==> config.mk <==
export PLATFORM = ihp-sg13g2
export DESIGN_NAME = uart_rx
export DESIGN_NICKNAME = d
export VERILOG_FILES = /design/src/rtl/uart_rx.sv
export SDC_FILE = /design/constraint.sdc
export NUM_CORES = 1
export LEC_CHECK = 0
export BUFFER_PORTS_ARGS = -buffer_cell sg13g2_buf_4
export CORE_UTILIZATION = 57
export CTS_BUF_LIST = sg13g2_buf_8
export CTS_CLUSTER_SIZE = 8
export DETAILED_ROUTE_END_ITERATION = 12
export MAX_ROUTING_LAYER = Metal4
export PLACE_DENSITY = 0.79
export SLEW_MARGIN = 25
export SYNTH_ARGS = -nofsm -noshare
export SYNTH_HDL_FRONTEND = slang
export SYNTH_SLANG_ARGS = --single-unit
==> constraint.sdc <==
create_clock -name clk -period 1.41 [get_ports clk]
set_input_delay 0.141 -clock clk [delete_from_list [all_inputs] [get_ports clk]]
set_output_delay 0.141 -clock clk [all_outputs]
set_load 0.01 [all_outputs]
==> src/rtl/uart_rx.sv <==
// uart_rx: 8N1 serial receiver with a one-entry valid/ready output buffer.
// Ports: clk, rst (sync, active-high), serial_in, data_out/_valid/_ready, rx_busy, frame_err, overrun.
module uart_rx #(
  parameter int unsigned CLOCK_FREQ = 125_000_000,
  parameter int unsigned BAUD_RATE  = 115_200
) (
  input  logic       clk,
  input  logic       rst,
  input  logic       serial_in,
  output logic [7:0] data_out,
  output logic       data_out_valid,
  input  logic       data_out_ready,
  output logic       rx_busy,
  output logic       frame_err,
  output logic       overrun
);

  localparam int unsigned SYMBOL_EDGE_TIME = CLOCK_FREQ / BAUD_RATE;
  localparam int unsigned SAMPLE_TIME = SYMBOL_EDGE_TIME / 2;
  localparam int unsigned CW = $clog2(SYMBOL_EDGE_TIME);
  localparam logic [CW-1:0] SYM_LAST = CW'(SYMBOL_EDGE_TIME - 1);
  localparam logic [CW-1:0] SMP_LAST = CW'(SAMPLE_TIME - 1);

  typedef enum logic [2:0] {
    S_IDLE,
    S_START,
    S_DATA,
    S_STOP,
    S_BREAK
  } state_t;

  state_t          r_state;
  state_t          w_state_nxt;
  logic            r_sync;
  logic            r_rx_s;
  logic [CW-1:0]   r_clk_cnt;
  logic [2:0]      r_bit_cnt;
  logic [7:0]      r_shift;
  logic [7:0]      r_data;
  logic            r_valid;
  logic            r_ferr;
  logic            r_ovr;
  logic            w_bit_hit;
  logic            w_stop_ok;
  logic            w_stop_bad;
  logic            w_go_data;
  logic            w_cnt_clr;

  always_ff @(posedge clk) begin
    if (rst) r_state <= S_IDLE;
    else     r_state <= w_state_nxt;
  end

  always_comb begin
    w_state_nxt = r_state;
    w_bit_hit   = 1'b0;
    w_stop_ok   = 1'b0;
    w_stop_bad  = 1'b0;
    w_go_data   = 1'b0;
    unique case (r_state)
      S_IDLE: begin
        if (!r_rx_s) w_state_nxt = S_START;
      end
      S_START: begin
        if (r_clk_cnt == SMP_LAST) begin
          w_go_data   = !r_rx_s;
          w_state_nxt = r_rx_s ? S_IDLE : S_DATA;
        end
      end
      S_DATA: begin
        if (r_clk_cnt == SYM_LAST) begin
          w_bit_hit = 1'b1;
          if (r_bit_cnt == 3'd7) w_state_nxt = S_STOP;
        end
      end
      S_STOP: begin
        if (r_clk_cnt == SYM_LAST) begin
          w_stop_ok   = r_rx_s;
          w_stop_bad  = !r_rx_s;
          w_state_nxt = r_rx_s ? S_IDLE : S_BREAK;
        end
      end
      S_BREAK: begin
        if (r_rx_s) w_state_nxt = S_IDLE;
      end
      default: w_state_nxt = S_IDLE;
    endcase
  end

  // Every sample point either changes state or is a data bit tick.
  assign w_cnt_clr = (w_state_nxt != r_state) || w_bit_hit;

  always_ff @(posedge clk) begin
    if (rst) begin
      r_sync    <= 1'b1;
      r_rx_s    <= 1'b1;
      r_clk_cnt <= '0;
      r_bit_cnt <= 3'd0;
      r_shift   <= 8'h00;
      r_data    <= 8'h00;
      r_valid   <= 1'b0;
      r_ferr    <= 1'b0;
      r_ovr     <= 1'b0;
    end else begin
      r_sync <= serial_in;
      r_rx_s <= r_sync;
      r_ferr <= w_stop_bad;
      r_ovr  <= 1'b0;
      if (w_cnt_clr) r_clk_cnt <= '0;
      else           r_clk_cnt <= r_clk_cnt + CW'(1);
      if (w_go_data) r_bit_cnt <= 3'd0;
      if (w_bit_hit) begin
        r_shift[r_bit_cnt] <= r_rx_s;
        r_bit_cnt          <= r_bit_cnt + 3'd1;
      end
      // A full buffer being drained this cycle can still take the new byte.
      if (w_stop_ok) begin
        if (!r_valid || data_out_ready) begin
          r_data  <= r_shift;
          r_valid <= 1'b1;
        end else begin
          r_ovr <= 1'b1;
        end
      end else if (r_valid && data_out_ready) begin
        r_valid <= 1'b0;
      end
    end
  end

  assign data_out       = r_data;
  assign data_out_valid = r_valid;
  assign rx_busy        = (r_state != S_IDLE);
  assign frame_err      = r_ferr;
  assign overrun        = r_ovr;

endmodule

Word level (Yosys, flattened, before mapping). Index checks and enable logic that the tools add are counted.

Add/sub/neg operators: 2. $lt $le $gt $ge: 2. Eq/ne operators: 9. Muxes and demuxes: 24. Bitwise operators: 3. Reductions and logical operators: 15.

Operator list (count): 3-bit 2-to-1 mux (9); 3-bit case mux with 5 select lines (1); 11-bit by 1-bit adder with 11-bit output (second input constant) (1); 11-bit by 10-bit == test with 1-bit output (second input constant) (1); 11-bit == test (second input constant) (1); 1-bit 2-to-1 mux (11); 8-bit bitwise mux (1); 3-bit by 2-bit == test with 1-bit output (second input constant) (2); 3-bit == test (second input constant) (2); 3-bit by 4-bit less-than comparator with 1-bit output (second input constant) (1); 2-bit AND reduction (2); 2-bit nonzero test (2); 2-bit OR reduction (2); 3-bit by 1-bit adder with 3-bit output (second input constant) (1); 1-bit demux with 3-bit select (1); 3-bit by 1-bit == test with 1-bit output (second input constant) (1); 3-bit by 1-bit >= comparator with 1-bit output (second input constant) (1); 3-bit logical NOT (1); 3-bit inequality test (1); 1-bit NOT (3); 3-bit nonzero test (1); 3-bit OR reduction (1); 1-bit logical AND (2); 1-bit logical NOT (2); other kinds (3) (4).

Register bits: 38. Input port bits: 4. Output and inout bits: 12. Word-level logic and storage cells: 65.

Logic depth before layout (Yosys ltp). Gate-level depths: netlist of the first run.

Word-level depth: 7. Mapped depth: 6. Mapped depth without buffers: 5.

Least setup slack after synthesis of the first run. Ideal clock, no wire load.

Path type: reg2reg. Start: reg r_clk_cnt[1]. End: reg r_shift[7]. Library setup time: 0.122 ns. Arrival: 1.020 ns. Data required time: 1.288 ns. Slack: 0.268 ns. Stages on the path, launching flop included: 6. Path buffers: 0. Period minus slack after synthesis: 1.142 ns. Cell sequence: dfrbpq_1 nor4_2 nor2b_2 and4_2 mux2_1 nor2b_2.

Cells in the longest elaborated chain, start to end: 3.

Ends and longest elaborated chain: start: declaration (line 36) `logic [CW-1:0] r_clk_cnt;`; start signal: assignment (line 110) `else r_clk_cnt <= r_clk_cnt + CW'(1);`; 11-bit == test (line 71) `if (r_clk_cnt == SYM_LAST) begin`; 1-bit 2-to-1 mux (line 71); 1-bit 2-to-1 mux (line 60) `unique case (r_state)`; end signal: indexed assignment (line 113) `r_shift[r_bit_cnt] <= r_rx_s;`; end: declaration (line 38) `logic [7:0] r_shift;`.

No other way between the ends. A chain may end at the register's enable or synchronous reset.

Worst setup path in the final report of the first run. Ends and elaborated chain as after synthesis.

==> results of run 1 <==
==> layer usage <==
layer   vias to the layer above  share of wire (%)  global-route usage (%)
Metal1                      816                  -                       -
Metal2                      663                 50                    14.9
Metal3                       38                 47                    10.2
Metal4                        0                3.4                       0
Metal5                        -                  0                       -
==> layout by cell type (no fill, tap or decap), types with 2 or more instances in the layout <==
| cell type | synthesis | layout |
|---|---|---|
| a21oi_1 | 18 | 18 |
| a221oi_1 | 2 | 2 |
| and2_1 | 5 | 5 |
| buf_1 | 4 | 9 |
| buf_4 | 0 | 15 |
| buf_8 | 1 | 9 |
| dfrbpq_1 | 38 | 38 |
| inv_1 | 3 | 5 |
| mux2_1 | 6 | 6 |
| nand2_1 | 29 | 29 |
| nand2_2 | 2 | 2 |
| nand2b_1 | 8 | 8 |
| nand2b_2 | 2 | 2 |
| nand3_1 | 6 | 6 |
| nand4_1 | 3 | 3 |
| nor2_1 | 9 | 9 |
| nor2b_1 | 11 | 11 |
| nor2b_2 | 3 | 3 |
| nor3_1 | 15 | 15 |
| nor4_1 | 2 | 2 |
| nor4_2 | 3 | 3 |
| o21ai_1 | 5 | 5 |
| or2_1 | 5 | 5 |
| or4_1 | 2 | 2 |
| tiehi | 1 | 38 |
| xnor2_1 | 4 | 4 |
| xor2_1 | 6 | 6 |
==> per-stage QoR <==
step / hold WS, ns / power, mW / std cells / util (%)
3_5_place_dp: 0.280 / 1.55 / 256 / 67.5
2_1_floorplan: 0.246 / 1.53 / 239 / -
3_3_place_gp: 0.278 / 1.55 / 256 / 67.5
5_1_grt: 0.132 / 2.36 / 268 / 71.4
6_report: 0.123 / 2.29 / 268 / 71.4
4_1_cts: 0.121 / 2.31 / 267 / 71.3
==> sequential cells by signal (all words and copies together), names as in the netlist <==
name,cells
overrun,1
r_state,3
r_bit_cnt,3
data_out,8
r_shift,8
r_rx_s,1
data_out_valid,1
r_sync,1
r_clk_cnt,11
frame_err,1
==> worst max path at each step <==
stage / slack (ns) / depth (start not counted) / endpoint / startpoint
after global placement: 0.17 / 5 / r_shift[7] / r_clk_cnt[1]
final: 0.12 / 5 / r_shift[7] / r_clk_cnt[1]
after global routing: 0.02 / 5 / r_clk_cnt[1] / r_clk_cnt[1]
after detailed placement: 0.15 / 5 / r_shift[7] / r_clk_cnt[1]
after CTS: 0.12 / 5 / r_shift[7] / r_clk_cnt[1]
after floorplan: 0.27 / 5 / r_shift[7] / r_clk_cnt[1]
==> logic make-up after synthesis <==
kind of cell | share of synthesized area (%)
and+or+nand+nor | 30.2
DFF | 53.0
AOI/OAI and AO/OA | 7.13
xor gates and xnor gates | 4.13
buffers and inverters | 2.22
muxes | 3.10
other | 0.207
==> final cells by class <==
class	count	area share, %
clock inverters	2	0.258
clock buffers	9	5.02
tie cells	38	6.53
inverters	3	0.386
repair buffers	24	6.70
multi-input cells	154	37.1
flip-flops and latches	38	44.1
==> critical path: cells and delay by family, from the launching register on <==
kind | cells | cell delay (ns)
mux | 1 | 0.17
simple gates | 4 | 0.80
flops | 1 | 0.21
==> power groups by stage <==
stage / Sequential [mW] / Clock, mW / Combinational, mW
after floorplan: 1.49 / 0 / 0.0465
final: 1.48 / 0.754 / 0.0620
after detailed placement: 1.49 / 0 / 0.0601
after CTS: 1.48 / 0.770 / 0.0604
after global placement: 1.49 / 0 / 0.0601
after global routing: 1.48 / 0.816 / 0.0707
==> what timing repair did <==
action                                  CTS  global route
gates resized for setup                   0             0
setup buffers                             0             1
endpoints found under the setup margin    0             1
==> results.sh, run 1 <==
export IMPL_rows=20
export IMPL_netlist_area_um2=3510
export IMPL_min_delay_start="rst"
export IMPL_yosys_cell_count_top_type="dfrbpq_1"
export IMPL_internal_power_mw=1.96
export IMPL_rsz0062_at_grt="no"
export IMPL_r2r_start="r_clk_cnt[1]"
export IMPL_status="finished, final reports clean"
export IMPL_cp_slowest_cell="nor2b_2"
export IMPL_drt_initial_drc_count=110
export IMPL_htree_levels=3
export IMPL_worst_endpoint_required_ns=1.46
export IMPL_postRouteAntennaNets=0
export IMPL_dp_hpwl_um=3820
export IMPL_setup_viol=0
export IMPL_vias_per_cell=5.66
export IMPL_cp_max_fo=8
export IMPL_gp_congestion=0.563
export IMPL_syn_inst=202
export IMPL_cts_tree="built"
export IMPL_synth_top_area_cell="dfrbpq_1"
export IMPL_grt_max_degree=9
export IMPL_ys_warn_count=1
export IMPL_grt_pass1_vias=1562
export IMPL_io_pins=16
export IMPL_synth_common_cells="dfrbpq_1 (38), nand2_1 (29), a21oi_1 (18), nor3_1 (15), nor2b_1 (11)"
export IMPL_p_comb_share_pct=2.7
export IMPL_numPortBuffers=15
export IMPL_cp_cell_sequence="nor4_2 -> nor2b_2 -> and4_2 -> mux2_1 -> nor2b_2"
export IMPL_diodes=0
export IMPL_timing_final_crit_share_pct=91.8
export IMPL_rr_worst_depth=5
export IMPL_slowest_delay_ns=0.26
export IMPL_peakVddDrop_uv=3940
export IMPL_hold_violations=0
export IMPL_cts_buffer_depth=2
export IMPL_holdPathStages=2
export IMPL_finalNetCount=272
export IMPL_cts_sinks=38
export IMPL_holdBufCountCts=0
export IMPL_core_area_um2=5910
export IMPL_vias=1517
export IMPL_avgRoutedWirePerCell_um=19.1
export IMPL_holdCritPathClass="input port to flip-flop"
export IMPL_cp_end_kind="flip-flop"
export IMPL_path_clk_slew_ns=0.03
export IMPL_die_x_um=114
export IMPL_drv_fanout=0
export IMPL_seqPwrFrac_pct=64.4
export IMPL_p_clk_share_pct=32.9
export IMPL_tightest_slew_ns=0.343
export IMPL_dp_slack_ns=0.146
export IMPL_tapcell_inserted=0
export IMPL_synth_seq_cells=38
export IMPL_dr_pass1_iters=4
export IMPL_yosys_top_cells_area="dfrbpq_1 (53%), nand2_1 (6.0%), a21oi_1 (4.6%)"
export IMPL_ff_latch_area_um2=1860
export IMPL_grt_pass1_wl_um=8600
export IMPL_rrSetupSlack_ns=0.12
export IMPL_drive_gt1_share_pct=14.2
export IMPL_hold_end="r_state[1]"
export IMPL_multiInputGateArea_um2=1570
export IMPL_ys_seq_area_share_pct=53.0
export IMPL_crit_top_cell="nor2b_2"
export IMPL_path_class="flip-flop to flip-flop"
export IMPL_die_h_um=114
export IMPL_die_area_um2=12900
export IMPL_synth_main_ff_cell="dfrbpq_1"
export IMPL_wl_metal4_um=172
export IMPL_drc=0
export IMPL_cap_violations=0
export IMPL_power_switching_uw=329
export IMPL_dpl_cell_area_um2=4000
export IMPL_ctsRootBufferMaster="buf_8"
export IMPL_start_kind="flip-flop"
export IMPL_crit_arrival_ns=1.35
export IMPL_finish_instance_area_um2=4230
export IMPL_fin_ws_ns=0.116
export IMPL_syn_area_per_cell_um2=17.4
export IMPL_clock_fmax_ghz=0.773
export IMPL_clk_latency_ns=0.17
export IMPL_drt_wl_total_um=5110
export IMPL_cts_inserted_buffers=9
export IMPL_synthDistinctLibCells=35
export IMPL_metal2_length_um=2540
export IMPL_syn_to_final_growth_pct=20.3
export IMPL_p_per_area_nw_per_um2=543
export IMPL_antenna_found_initial=0
export IMPL_min_period_ns=1.29
export IMPL_r2r_end="r_shift[7]"
export IMPL_tns_ns=0
export IMPL_fillers=281
export IMPL_start_util_pct=59.4
export IMPL_relSlewSlack_pct=86.3
export IMPL_netlist_area_leader_share_pct=53.0
export IMPL_overflow=0
export IMPL_drv_slew=0
export IMPL_finClkSkew_ns=0.00235
export IMPL_grt_usage_pct=8.53
export IMPL_swShare_pct=14.4
export IMPL_leakagePower_nw=126
export IMPL_dr_wl_metal3_um=2390
No activity file was read; power rests on OpenSTA's default activity.
==> inputs of run 2 (changes only) <==
--- a/config.mk
+++ b/config.mk
@@ -5,13 +5,14 @@
 export SDC_FILE = /design/constraint.sdc
 export NUM_CORES = 1
 export LEC_CHECK = 0
+export ABC_AREA = 1
 export BUFFER_PORTS_ARGS = -buffer_cell sg13g2_buf_4
 export CORE_UTILIZATION = 57
 export CTS_BUF_LIST = sg13g2_buf_8
 export CTS_CLUSTER_SIZE = 8
 export DETAILED_ROUTE_END_ITERATION = 12
 export MAX_ROUTING_LAYER = Metal4
-export PLACE_DENSITY = 0.79
+export PLACE_DENSITY = 0.78
 export SLEW_MARGIN = 25
 export SYNTH_ARGS = -nofsm -noshare
 export SYNTH_HDL_FRONTEND = slang
==> run 2 against run 1 <==
Against the previous run: design area rose by 5.4%; setup slack got worse by 0.045 ns; clock skew barely moved; fmax fell by 3.3%; wire length rose by 12%; clock power fell by 1%; largest cell class unchanged; global-route usage rose by 0.36 points; critical path depth rose by 4; sequential share of layout area fell by 2.3 points; total power rose by 0.87%; via count rose by 8.0%; register-to-register slack got worse by 0.04 ns.
==> results.sh, run 2 <==
export IMPL_drv_slew=0
export IMPL_ff_latch_area_um2=1860
export IMPL_start_util_pct=58.4
export IMPL_clk_latency_ns=0.17
export IMPL_overflow=0
export IMPL_drc=0
export IMPL_crit_arrival_ns=1.38
export IMPL_holdBufCountCts=0
export IMPL_die_area_um2=13500
export IMPL_drt_initial_drc_count=132
export IMPL_syn_to_final_growth_pct=19.1
export IMPL_rrSetupSlack_ns=0.07
export IMPL_utilization_pct=69.6
export IMPL_avgRoutedWirePerCell_um=18.5
export IMPL_tightest_slew_ns=0.181
export IMPL_most_common_layout_cells="dfrbpq_1 (38), tiehi (38), inv_1 (34)"
export IMPL_gp_congestion=0.575
export IMPL_vias=1638
export IMPL_timing_final_crit_share_pct=95.0
export IMPL_cts_inserted_buffers=9
export IMPL_ys_seq_area_share_pct=49.8
export IMPL_fillers=328
export IMPL_cp_max_fo=7
export IMPL_finClkSkew_ns=0.00220
export IMPL_synthDistinctLibCells=26
export IMPL_hold_violations=0
export IMPL_setup_viol=0
export IMPL_p_per_area_nw_per_um2=519
export IMPL_netlist_area_um2=3740
export IMPL_finalNetCount=314
export IMPL_start_kind="flip-flop"
export IMPL_htree_levels=3
export IMPL_core_area_um2=6400
export IMPL_path_class="flip-flop to flip-flop"
export IMPL_yosys_cell_count_top_type="dfrbpq_1"
export IMPL_rows=21
export IMPL_netlist_area_leader_share_pct=49.8
export IMPL_grt_usage_pct=8.89
export IMPL_path_clk_slew_ns=0.03
export IMPL_regMostFlops="r_clk_cnt"
export IMPL_holdCritPathClass="input port to flip-flop"
export IMPL_io_pins=16
export IMPL_grt_pass1_vias=1697
export IMPL_synth_common_cells="dfrbpq_1 (38), inv_1 (32), nand2_1 (25), a21oi_1 (21), nor2_1 (21)"
export IMPL_fin_ws_ns=0.0709
export IMPL_drive_gt1_share_pct=19.4
export IMPL_syn_area_per_cell_um2=15.6
export IMPL_clock_fmax_ghz=0.747
export IMPL_dr_pass1_iters=4
export IMPL_die_h_um=116
export IMPL_peakVddDrop_uv=2480
export IMPL_ctsRootBufferMaster="buf_8"
export IMPL_cap_violations=0
export IMPL_synth_seq_cells=38
export IMPL_leakagePower_nw=140
export IMPL_drt_wl_total_um=5730
export IMPL_antenna_found_initial=0
export IMPL_worst_endpoint_required_ns=1.45
export IMPL_ys_warn_count=1
export IMPL_syn_inst=240
export IMPL_yosys_top_cells_area="dfrbpq_1 (50%), nor3_2 (6.1%), a21oi_1 (5.1%)"
export IMPL_status="finished, final reports clean"
export IMPL_largest_register_ffs=11
export IMPL_postRouteAntennaNets=0
export IMPL_tapcell_inserted=0
export IMPL_grt_max_degree=9
export IMPL_synth_top_area_cell="dfrbpq_1"
export IMPL_synth_main_ff_cell="dfrbpq_1"
export IMPL_dp_hpwl_um=4330
export IMPL_drv_fanout=0
export IMPL_p_total_mw=2.31
export IMPL_die_x_um=116
export IMPL_cts_tree="built"
export IMPL_diodes=0
export IMPL_min_period_ns=1.34
export IMPL_multiInputGateArea_um2=1560
export IMPL_grt_pass1_wl_um=9680
export IMPL_cts_buffer_depth=2
export IMPL_cp_end_kind="flip-flop"
export IMPL_numPortBuffers=15
export IMPL_relSlewSlack_pct=92.8
export IMPL_cts_sinks=38
export IMPL_vias_per_cell=5.28
export IMPL_dp_slack_ns=0.102
run 2: changes by cell type in the layout (fill, tap and decap cells not counted), moves of 4 or more:
cell     previous run  this run
and2_1              5         0
nand2_2             2         6
nand2_1            29        25
nor2_1              9        21
nand3_1             6        15
or2_1               5         0
o21ai_1             5        13
xor2_1              6         0
mux2_1              6         0
buf_2               0         4
nor2_2              1         6
nor3_2              1        14
inv_1               5        34
nor2b_1            11         3
run 2: critical path: stages (launching register included):
cell	delay, ns
dfrbpq_1	0.23
inv_1	0.10
nor3_2	0.18
nand2_2	0.10
nand2_1	0.06
nor2_1	0.04
nor3_1	0.12
nand2_2	0.18
buf_8	0.14
nor3_2	0.06
run 2: per-layer routing:
layer	global-route usage (%)	up-vias	wire (um)
Metal5	-	-	0
Metal4	0	0	143
Metal3	9.71	24	2490
Metal2	16.7	705	3100
Metal1	-	909	-
run 2: kinds of logic after synthesis:
group	synth area share, %
AOI/OAI and AO/OA	9.02
DFF	49.8
xor gates and xnor gates	2.72
other	0.194
and+or+nand+nor	29.9
buffers and inverters	8.35
run 2: through the flow:
stage / TNS (ns) / cell area (um^2) / hold WS [ns] / cells
floorplan: 0 / 4010 / 0.200 / 277
global placement: 0 / 4200 / 0.267 / 295
detailed placement: 0 / 4200 / 0.272 / 295
CTS: 0 / 4420 / 0.128 / 306
global route: -0.0152 / 4450 / 0.134 / 310
finish: 0 / 4450 / 0.135 / 310
run 2: cell type report:
type / instances / area share (%)
Inverter: 34 / 4.32
Timing Repair Buffer: 29 / 7.70
Tie cell: 38 / 6.19
Clock inverter: 2 / 0.244
Sequential cell: 38 / 41.8
Multi-Input combinational cell: 160 / 35.0
Clock buffer: 9 / 4.77
run 2: worst paths after layout:
check | depth (start not counted) | end | start
worst min register to register | 1 | r_rx_s | r_sync
worst max register to register | 9 | r_clk_cnt[4] | r_state[0]
worst min-delay path | 2 | r_sync | serial_in
worst max-delay path | 9 | r_clk_cnt[4] | r_state[0]
run 2: what timing repair did:
item	4_1_cts	5_1_grt
setup buffers	0	4
endpoints found under the hold margin	0	0
resized for setup	0	2
endpoints found under the setup margin	0	13
run 2: power breakdown:
group	internal [mW]	switching, mW
sequential	1.47	0.0103
combinational	0.0306	0.0592
clock	0.472	0.272
